Note: the PDK is modified. The flow below ran on IHP SG13G2 with a modified .lib file, in which the cells' delays, pin capacitances and power were randomly rescaled. The results are therefore not those of the original IHP SG13G2. The other PDK files (.lef, .gds, wire RC) are unchanged.

`config.mk`:
```
export PLATFORM = ihp-sg13g2
export DESIGN_NAME = car_counter
export DESIGN_NICKNAME = d
export VERILOG_FILES = /design/src/rtl/car_counter_pkg.sv /design/src/rtl/car_counter.sv
export SDC_FILE = /design/constraint.sdc
export NUM_CORES = 1
export LEC_CHECK = 0
export ABC_AREA = 1
export BUFFER_PORTS_ARGS = -buffer_cell sg13g2_buf_2
export CAP_MARGIN = 15
export CORE_AREA = 20 20 83 86
export DETAILED_ROUTE_END_ITERATION = 12
export DIE_AREA = 0 0 103 106
export GPL_ROUTABILITY_DRIVEN = 0
export GPL_TIMING_DRIVEN = 0
export LIB_FILES = /design/modified/sg13g2_stdcell_typ_1p20V_25C.lib
export PLACE_DENSITY = 0.43
export SLEW_MARGIN = 20
export SYNTH_ARGS = -nofsm -noshare
export SYNTH_HDL_FRONTEND = slang
export SYNTH_SLANG_ARGS = --single-unit
```
`constraint.sdc`:
```
create_clock -name clk -period 0.8 [get_ports clk]
set_input_delay 0.08 -clock clk [delete_from_list [all_inputs] [get_ports clk]]
set_output_delay 0.08 -clock clk [all_outputs]
set_load 0.05 [all_outputs]
```
`src/rtl/car_counter_pkg.sv`:
```
// -----------------------------------------------------------------------------
// car_counter_pkg
//   Shared constants and types for the parking-lot car counter.
//
//   Contents:
//     CNT_W              width of the car count (4 bits, capacity up to 15)
//     DEFAULT_MAX_COUNT  default lot capacity (15)
//     req_e              decoded request kind for one clock cycle
//     decode_req()       maps the raw inc/dec levels onto req_e
// -----------------------------------------------------------------------------
package car_counter_pkg;

  localparam int CNT_W             = 4;
  localparam int DEFAULT_MAX_COUNT = 15;

  // One request kind per cycle; inc and dec together cancel out.
  typedef enum logic [1:0] {
    REQ_IDLE = 2'b00,
    REQ_DEC  = 2'b01,
    REQ_INC  = 2'b10,
    REQ_BOTH = 2'b11
  } req_e;

  function automatic req_e decode_req(input logic inc, input logic dec);
    return req_e'({inc, dec});
  endfunction

endpackage : car_counter_pkg

```
`src/rtl/car_counter.sv`:
```
// -----------------------------------------------------------------------------
// car_counter
//   Saturating up/down counter of cars in a parking lot. Each cycle with inc
//   high admits one car, each cycle with dec high releases one. Requests that
//   would push the count above the capacity or below zero are refused: the
//   count holds and err is raised for that cycle. inc and dec together hold
//   the count and are not an error.
//
//   Parameters:
//     MAX_COUNT  lot capacity, saturation ceiling of count (legal 1..15)
//
//   Ports:
//     clk    in   rising-edge clock
//     rst    in   synchronous active-high reset (priority over inc/dec)
//     inc    in   car-entry request, level-sensitive
//     dec    in   car-exit request, level-sensitive
//     count  out  registered number of cars in the lot
//     err    out  registered overflow/underflow flag
//
//   Build option:
//     CAR_COUNTER_STICKY_ERR_EN  when defined, err stays set once raised until
//                                the next reset; count behaviour is unchanged.
// -----------------------------------------------------------------------------
module car_counter
  import car_counter_pkg::*;
#(
  parameter int MAX_COUNT = DEFAULT_MAX_COUNT
) (
  input  logic             clk,
  input  logic             rst,
  input  logic             inc,
  input  logic             dec,
  output logic [CNT_W-1:0] count,
  output logic             err
);

  localparam logic [CNT_W-1:0] MAX_Q  = CNT_W'(MAX_COUNT);
  localparam logic [CNT_W-1:0] ZERO_Q = '0;
  localparam logic [CNT_W-1:0] ONE_Q  = CNT_W'(1);

  logic [CNT_W-1:0] count_q, count_d;
  logic             err_q,   err_d;
  req_e             req;
  logic             at_max;
  logic             at_zero;
  logic             illegal;

  // Combinational decode of this cycle's request against the current count.
  assign req     = decode_req(inc, dec);
  assign at_max  = (count_q == MAX_Q);
  assign at_zero = (count_q == ZERO_Q);

  always_comb begin
    // NOTE: every signal assigned here gets a default first, so no path
    // through the case can leave one unassigned and infer a latch.
    count_d = count_q;
    illegal = 1'b0;

    unique case (req)
      REQ_INC: begin
        if (at_max) illegal = 1'b1;
        else        count_d = count_q + ONE_Q;
      end
      REQ_DEC: begin
        if (at_zero) illegal = 1'b1;
        else         count_d = count_q - ONE_Q;
      end
      REQ_BOTH,
      REQ_IDLE: count_d = count_q;
      default:  count_d = count_q;
    endcase

`ifdef CAR_COUNTER_STICKY_ERR_EN
    // Once raised, the flag latches until reset.
    err_d = err_q | illegal;
`else
    // Per-cycle flag: any legal cycle clears it.
    err_d = illegal;
`endif
  end

  // NOTE: state registers use non-blocking assignments so every flop samples
  // the pre-edge values, independent of statement order.
  always_ff @(posedge clk) begin
    if (rst) begin
      count_q <= ZERO_Q;
      err_q   <= 1'b0;
    end else begin
      count_q <= count_d;
      err_q   <= err_d;
    end
  end

  assign count = count_q;
  assign err   = err_q;

endmodule : car_counter

```
`ihp-sg13g2_excerpts/config.mk`:
```
# Excerpt of ihp-sg13g2/config.mk
# The design's config.mk overrides what is set with ?=.
export DONT_USE_CELLS += \
sg13g2_lgcp_1 \
sg13g2_sighold \
sg13g2_slgcp_1 \
sg13g2_dfrbp_2
export IO_PLACER_V ?= Metal2
export IO_PLACER_H ?= Metal3
export MIN_ROUTING_LAYER    ?= Metal2
export MAX_ROUTING_LAYER    ?= Metal5
```
`ihp-sg13g2_excerpts/tech.lef`:
```
# Excerpt of ihp-sg13g2/lef/sg13g2_tech.lef
LAYER Metal2
  TYPE ROUTING ;
  DIRECTION VERTICAL ;
  PITCH 0.48 ;
  WIDTH 0.20 ;
END Metal2
LAYER Metal3
  TYPE ROUTING ;
  DIRECTION HORIZONTAL ;
  PITCH 0.42 ;
  WIDTH 0.20 ;
END Metal3
LAYER Metal4
  TYPE ROUTING ;
  DIRECTION VERTICAL ;
  PITCH 0.48 ;
  WIDTH 0.20 ;
END Metal4
LAYER Metal5
  TYPE ROUTING ;
  DIRECTION HORIZONTAL ;
  PITCH 0.42 ;
  WIDTH 0.20 ;
END Metal5
# Excerpt of ihp-sg13g2/lef/sg13g2_stdcell.lef
SITE CoreSite
  CLASS CORE ;
  SIZE 0.48 BY 3.78 ;
END CoreSite
```
`ihp-sg13g2_excerpts/setRC.tcl`:
```
# Excerpt of ihp-sg13g2/setRC.tcl
# kohm/um and pF/um, for estimates until the routed wires are extracted.
set_layer_rc -layer Metal2 -resistance 2.53519E-03 -capacitance 1.69121E-04
set_layer_rc -layer Metal3 -resistance 1.54329E-03 -capacitance 1.82832E-04
set_layer_rc -layer Metal4 -resistance 6.31424E-04 -capacitance 1.66454E-04
set_layer_rc -layer Metal5 -resistance 6.84051E-04 -capacitance 8.57431E-05
set_wire_rc -signal -resistance 2.07259E-03 -capacitance 1.73072E-04
set_wire_rc -clock -resistance 2.48603E-03 -capacitance 1.44812E-04
```
`ihp-sg13g2_excerpts/modified/cells.lib`:
```
/* modified .lib (not the original values) */
/* Excerpt of the modified library that the flow read. Cells: for some kinds of gate, the type with
   the most instances after synthesis. Some cells of the worst setup path after layout are included.
   Delay tables are given for some arcs of that path, cut to the rows and columns near its slews and
   loads. Where several tables fit an arc's edges, the slowest sets its delay; tables that set no
   delay on this path are left out. Further tables are examples, with their first few index points
   only. Other cells, attributes and tables are omitted. */
/* /design/modified/sg13g2_stdcell_typ_1p20V_25C.lib (modified) */
library (sg13g2_stdcell_typ_1p20V_25C) {
  delay_model : table_lookup;
  capacitive_load_unit (1,pf);
  leakage_power_unit : "1pW";
  time_unit : "1ns";
  voltage_unit : "1V";
  nom_voltage : 1.2;
  power_lut_template (POWER_7x7ds1) {
    variable_1 : input_transition_time;
    variable_2 : total_output_net_capacitance;
  }
  lu_table_template (TIMING_DELAY_7x7ds1) {
    variable_1 : input_net_transition;
    variable_2 : total_output_net_capacitance;
  }
  power_lut_template (passive_POWER_7x1ds1) {
    variable_1 : input_transition_time;
  }
  cell (sg13g2_a21oi_1) {
    area : 9.072;
    cell_leakage_power : 89.2921;
    pin (Y) {
      direction : "output";
      function : "!((A1*A2)+B1)";
      timing () {
        related_pin : "A1";
        timing_sense : negative_unate;
        timing_type : combinational;
        cell_rise (TIMING_DELAY_7x7ds1) {
          index_1 ("0.0186, 0.0966, 0.174");
          index_2 ("0.001, 0.0234, 0.039");
          values ( \
            "0.0262697, 0.100074, 0.150492", \
            "0.0406828, 0.118251, 0.168907", \
            "0.0485725, 0.133533, 0.184834" \
          );
        }
      }
    }
    pin (A1) {
      direction : "input";
      capacitance : 0.0020796;
      rise_capacitance : 0.00206028;
      fall_capacitance : 0.00209892;
    }
    pin (A2) {
      direction : "input";
      capacitance : 0.00210415;
      rise_capacitance : 0.00213612;
      fall_capacitance : 0.00207218;
    }
    pin (B1) {
      direction : "input";
      capacitance : 0.00198602;
      rise_capacitance : 0.00203467;
      fall_capacitance : 0.00193738;
    }
  }
  cell (sg13g2_dfrbpq_1) {
    area : 48.9888;
    cell_leakage_power : 428.833;
    pin (Q) {
      direction : "output";
      function : "IQ";
      timing () {
        related_pin : "CLK";
        timing_sense : non_unate;
        timing_type : rising_edge;
        cell_rise (TIMING_DELAY_7x7ds1) {
          index_1 ("0.0186, 0.0966");
          index_2 ("0.001, 0.0234, 0.039, 0.0648");
          values ( \
            "0.128176, 0.181676, 0.217195, 0.276128", \
            "0.158984, 0.212956, 0.24857, 0.30721" \
          );
        }
      }
    }
    pin (CLK) {
      direction : "input";
      capacitance : 0.00213265;
      rise_capacitance : 0.0022864;
      fall_capacitance : 0.00195328;
      internal_power () {
        rise_power (passive_POWER_7x1ds1) {
          index_1 ("0.0186, 0.0966");
          values ( \
            "0.00706995, 0.00682272" \
          );
        }
      }
    }
    pin (D) {
      direction : "input";
      capacitance : 0.00109311;
      rise_capacitance : 0.00108534;
      fall_capacitance : 0.00110088;
    }
    pin (RESET_B) {
      direction : "input";
      capacitance : 0.00391673;
      rise_capacitance : 0.00392437;
      fall_capacitance : 0.00391035;
    }
    ff (IQ,IQN) {
      clear : "RESET_B'";
      clocked_on : "CLK";
      next_state : "D";
    }
  }
  cell (sg13g2_inv_1) {
    area : 5.4432;
    cell_leakage_power : 39.692;
    pin (Y) {
      direction : "output";
      function : "!(A)";
      timing () {
        related_pin : "A";
        timing_sense : negative_unate;
        timing_type : combinational;
        cell_fall (TIMING_DELAY_7x7ds1) {
          index_1 ("0.0186, 0.0966");
          index_2 ("0.001, 0.0234");
          values ( \
            "0.0103396, 0.0375171", \
            "0.0206358, 0.061282" \
          );
        }
      }
      internal_power () {
        related_pin : "A";
        rise_power (POWER_7x7ds1) {
          index_1 ("0.0186, 0.0966");
          index_2 ("0.001, 0.0234");
          values ( \
            "0.00103249, 0.00132772", \
            "0.00103219, 0.00116338" \
          );
        }
      }
    }
    pin (A) {
      direction : "input";
      capacitance : 0.0025807;
      rise_capacitance : 0.00262728;
      fall_capacitance : 0.00253414;
    }
  }
  cell (sg13g2_nand2_1) {
    area : 7.2576;
    cell_leakage_power : 63.3716;
    pin (Y) {
      direction : "output";
      function : "!(A*B)";
      internal_power () {
        related_pin : "B";
        rise_power (POWER_7x7ds1) {
          index_1 ("0.0186, 0.0966, 0.174");
          index_2 ("0.001, 0.0234");
          values ( \
            "0.00140025, 0.00150616", \
            "0.00129074, 0.00140844", \
            "0.00137425, 0.00136417" \
          );
        }
      }
    }
    pin (A) {
      direction : "input";
      capacitance : 0.00202015;
      rise_capacitance : 0.00204935;
      fall_capacitance : 0.00199095;
    }
    pin (B) {
      direction : "input";
      capacitance : 0.00208468;
      rise_capacitance : 0.00216722;
      fall_capacitance : 0.00200214;
    }
  }
  cell (sg13g2_nand4_1) {
    area : 10.8864;
    pin (Y) {
      direction : "output";
      function : "!(A*B*C*D)";
      timing () {
        related_pin : "B";
        timing_sense : negative_unate;
        timing_type : combinational;
        cell_rise (TIMING_DELAY_7x7ds1) {
          index_1 ("0.0186, 0.0966, 0.174");
          index_2 ("0.001, 0.0234");
          values ( \
            "0.0159341, 0.0482749", \
            "0.0305424, 0.0704677", \
            "0.0386698, 0.0884728" \
          );
        }
      }
    }
    pin (A) {
      direction : "input";
      capacitance : 0.00200972;
      rise_capacitance : 0.00203173;
      fall_capacitance : 0.00198771;
    }
    pin (B) {
      direction : "input";
      capacitance : 0.00210724;
      rise_capacitance : 0.00217489;
      fall_capacitance : 0.00203958;
    }
    pin (C) {
      direction : "input";
      capacitance : 0.00212035;
      rise_capacitance : 0.00219689;
      fall_capacitance : 0.0020438;
    }
    pin (D) {
      direction : "input";
      capacitance : 0.00209954;
      rise_capacitance : 0.00218489;
      fall_capacitance : 0.00201419;
    }
  }
  cell (sg13g2_nor2_1) {
    area : 7.2576;
    cell_leakage_power : 64.6803;
    pin (Y) {
      direction : "output";
      function : "!(A+B)";
      timing () {
        related_pin : "A";
        timing_sense : negative_unate;
        timing_type : combinational;
        cell_fall (TIMING_DELAY_7x7ds1) {
          index_1 ("0.0186, 0.0966, 0.174");
          index_2 ("0.001, 0.0234");
          values ( \
            "0.0178544, 0.0544282", \
            "0.0365201, 0.0875054", \
            "0.0472242, 0.112638" \
          );
        }
      }
    }
    pin (A) {
      direction : "input";
      capacitance : 0.00252376;
      rise_capacitance : 0.00250011;
      fall_capacitance : 0.00254742;
    }
    pin (B) {
      direction : "input";
      capacitance : 0.00242282;
      rise_capacitance : 0.002484;
      fall_capacitance : 0.00236163;
    }
  }
  cell (sg13g2_tiehi) {
    area : 7.2576;
    cell_leakage_power : 44.1302;
    pin (L_HI) {
      direction : "output";
      function : "1";
    }
  }
  cell (sg13g2_xnor2_1) {
    area : 14.5152;
    cell_leakage_power : 175.29;
    pin (Y) {
      direction : "output";
      function : "!(A^B)";
      timing () {
        related_pin : "B";
        timing_sense : positive_unate;
        timing_type : combinational;
        when : "A";
        cell_fall (TIMING_DELAY_7x7ds1) {
          index_1 ("0.0186, 0.0966, 0.174");
          index_2 ("0.001, 0.0234");
          values ( \
            "0.0395669, 0.0897545", \
            "0.0571769, 0.108692", \
            "0.0686114, 0.120762" \
          );
        }
      }
    }
    pin (A) {
      direction : "input";
      capacitance : 0.00410391;
      rise_capacitance : 0.00412814;
      fall_capacitance : 0.00407968;
    }
    pin (B) {
      direction : "input";
      capacitance : 0.00371447;
      rise_capacitance : 0.00373002;
      fall_capacitance : 0.00369892;
    }
  }
}
```
Results with the modified .lib:
**Use of the excerpt's cells after synthesis**

Cells by type:

| cell type | number | area (µm²) |
|---|---|---|
| nand2_1 | 16 | 116.1 |
| inv_1 | 10 | 54.4 |
| dfrbpq_1 | 5 | 244.9 |
| a21oi_1 | 5 | 45.4 |
| xnor2_1 | 3 | 43.5 |
| nand4_1 | 1 | 10.9 |
| nor2_1 | 1 | 7.3 |
| tiehi | 1 | 7.3 |
| types not in the excerpt (7) | 11 | 110.7 |
| total | 53 | 640.5 |

**Cell delays on the worst setup path of the routed design**

Loads are pin plus wire capacitance. Wire resistance can move a delay away from a plain table lookup.

- Path type: register to register
- Launch clock arrival: 0.0601 ns

Arcs:

| cell type | pins | edge in and out | wire delay to the input (ns) | slew at the input (ns) | fanout | output load (pF) | cell delay (ns) |
|---|---|---|---|---|---|---|---|
| dfrbpq_1 | CLK->Q | rise->rise | 0.0000 | 0.0149 | 6 | 0.0252 | 0.1841 |
| nor2_1 | A->Y | rise->fall | 0.0004 | 0.0888 | 1 | 0.0026 | 0.0383 |
| nand4_1 | B->Y | fall->rise | 0.0000 | 0.0233 | 2 | 0.0063 | 0.0246 |
| nand3_1 | A->Y | rise->fall | 0.0001 | 0.0253 | 5 | 0.0201 | 0.0831 |
| xnor2_1 | B->Y | fall->fall | 0.0001 | 0.0932 | 1 | 0.0027 | 0.0603 |
| nand2_1 | A->Y | fall->rise | 0.0000 | 0.0232 | 1 | 0.0031 | 0.0153 |
| inv_1 | A->Y | rise->fall | 0.0000 | 0.0134 | 1 | 0.0015 | 0.0102 |

- Arrival time: 0.4766 ns
- Required time: 0.7709 ns
- Slack: 0.2943 ns

Results with the modified .lib:
==> qor.csv <==
stage,metric,value,unit
sta,crit path time final,505.7,ps
hold_path,Hold Path Depth,2,
logic_synthesis,Yosys cell types,15,
sta,fin crit share,63.21,%
cells_and_area,fillers,284,
clocking,Clock Path Buffers,2,
power,Peak VDD IR,2.040,mV
floorplanning,die height,106,µm
logic_synthesis,Synth warnings,1,
clocking,post-CTS resize count,0,
power,Static Leak,142.1,nW
setup_path,crit path DAT,480,ps
sta,final hold violation count,0,
clocking,Root Buffer,buf_2,
logic_synthesis,leading area contributor after synthesis,dfrbpq_1,
floorplanning,Core Footprint,3774,µm²
detailed_routing,Metal4 Routed Length,0,µm
detailed_routing,final WL,1194,µm
sta,Tightest Pin Transition,93.25,ps
sta,unrepaired setup endpoints after global routing,false,
setup_path,worst reg2reg path startpoint,count[0],
detailed_routing,routed wire length per instance,17.30,µm
sta,setup TNS,0,ps
detailed_routing,WL Metal3,507,µm
setup_path,startpoint types,flop,
cells_and_area,layout net count,74,
power,Total Power,0.5238,mW
detailed_routing,DRT Pass-1 Iters,2,
placement,Placement Cell Area,742.1,µm²
cells_and_area,"commonest non-fill, non-tap cells in the layout","nand2_1, inv_1, buf_2",
clocking,postcts setup bufs,0,
cells_and_area,"commonest non-fill, non-tap cell in the layout",nand2_1,
placement,Post-Place Worst Slack,294.1,ps
clocking,"Clk Latency, worst-skew pair",60,ps
logic_synthesis,Mapped Cells,53,
power,PD cells,676.1,nW/µm²
logic_synthesis,"top cells by area, synth","dfrbpq_1, nand2_1, inv_1",
logic_synthesis,sequential area share after synthesis,38.24,%
sta,Final WS setup,294.3,ps
setup_path,"Largest stage delay, worst path",180,ps
floorplanning,# Taps,0,
setup_path,path depth of the worst reg2reg path,6,
sta,max-fanout violation count,0,
logic_synthesis,Yosys top cell area share,38.24,%
cells_and_area,proportion of layout cells with a drive suffix above 1,20.29,%
detailed_routing,# DRC,0,
setup_path,Reg2Reg Setup Slack,290,ps
sta,Setup-failing EPs final,0,
cells_and_area,number of diodes,0,
floorplanning,starting density of the core,16.97,%
floorplanning,# rows,16,
hold_path,Hold Path Origin,rst,
detailed_routing,DRT Metal2 WL,686,µm
placement,port buffer count,8,
floorplanning,Die X,103,µm
clocking,clock sinks,5,
sta,Rel. slew slack,96.28,%
cells_and_area,storage element area,244.9,µm²
logic_synthesis,Synth Register Bits,5,
detailed_routing,Via density,4.551,
setup_path,CP Cell Sequence,"nor2_1, nand4_1, nand3_1, xnor2_1, nand2_1, inv_1",
setup_path,Worst Path Max Fanout,6,
setup_path,CP max-delay cell,dfrbpq_1,
global_routing,initial antenna violation count,0,
logic_synthesis,Mean Syn Cell Area,12.08,µm²
setup_path,CP Launch Point,count[0],
placement,Final HPWL DP,1042,µm
cells_and_area,P&R area growth vs syn,20.96,%
sta,top achievable clock speed,1978,MHz
global_routing,largest net degree at the start of global routing,7,
clocking,CTS Buf Count,3,
clocking,CTS tree,built,
job,max cap viols,0,
cells_and_area,fin area,774.7,µm²
sta,"Slew Viols, Final",0,
detailed_routing,vias,314,
floorplanning,Top-Level Pins,9,
floorplanning,die area,10920,µm²
clocking,H-tree depth,1,
cells_and_area,multi-input logic area,315.7,µm²
outcome,status,"complete, no violations",
setup_path,CP endpoint kind,flop,
setup_path,"Data required, critical path",770,ps
global_routing,total gr overflow,0,
clocking,post-cts hold buffer count,0,
global_routing,first-pass GRT wire length,2095,µm
global_routing,GRT Util Overall,1.869,%
setup_path,end point of the critical path,count[0],
hold_path,Hold Crit Class,input port to flop,
sta,Final Skew,0.9685,ps
logic_synthesis,Post-Syn Area,640.5,µm²
setup_path,kind of critical path,flop to flop,
setup_path,Worst R2R End,count[0],
detailed_routing,"antenna viol nets, final",0,
detailed_routing,Iter 0 DRT Violations,10,
clocking,clock slew at reported path FFs,10,ps
global_routing,vias in the first global route,324,
[cells in the mapped netlist]
library cell and number:
a21oi_1 5, xnor2_1 3, nand2_2 1, xor2_1 1
nand2_1 16, tiehi 1, nand4_1 1, dfrbpq_1 5
nand3_1 5, nand2b_1 1, nand3b_1 1, nor2_1 1
inv_2 1, inv_4 1, inv_1 10
[state kept, by name, indices dropped and copies added, names as in the netlist]
| signal | flops |
|---|---|
| count | 4 |
| err | 1 |
[metal layers]
| layer | part of all wire (%) | track usage, % | vias up |
|---|---|---|---|
| Metal3 | 42 | 2.897 | 0 |
| Metal4 | 0 | 0 | 0 |
| Metal5 | 0 | 0 | - |
| Metal2 | 57 | 4.874 | 120 |
| Metal1 | - | - | 194 |
[kinds of logic after synthesis]
logic type	after synthesis	share of synthesized area, %
simple gates	26	33.14
flops	5	38.24
buf+inv	12	11.33
other cells	1	1.133
compound gates	5	7.082
xor+xnor	4	9.065
[final cells by class]
class | instances | share of cell area, %
Sequential cell | 5 | 31.62
Timing Repair Buffer | 8 | 9.368
Multi-Input combinational cell | 35 | 40.75
Clock buffer | 3 | 3.513
Tie cell | 5 | 4.684
Inverter | 12 | 9.368
Clock inverter | 1 | 0.7026
[worst max-delay path: cells and delay by family, from the launching register on]
family        cells  cell delay (ps)
flops             1              180
xor+xnor          1               60
simple gates      4              160
buf+inv           1               10
[metrics by stage]
| step | instances | utilization, % | hold WS [ps] |
|---|---|---|---|
| floorplan | 57 | - | 117.1 |
| global placement | 65 | 19.66 | 148.6 |
| detailed placement | 65 | 19.66 | 147.3 |
| CTS | 69 | 20.53 | 82.80 |
| global route | 69 | 20.53 | 82.45 |
| finish | 69 | 20.53 | 85.05 |
[report_power, final]
part	internal [mW]	switching, mW
sequential	0.242	0.0173
clock	0.0437	0.0526
combinational	0.0481	0.120
total	0.334	0.189
[worst min path at each step]
stage / to / slack, ps
5_1_grt: err / 80
3_3_place_gp: err / 150
3_5_place_dp: err / 150
2_1_floorplan: err / 120
4_1_cts: err / 80
6_report: err / 90
No activity file was read; power rests on OpenSTA's default activity.
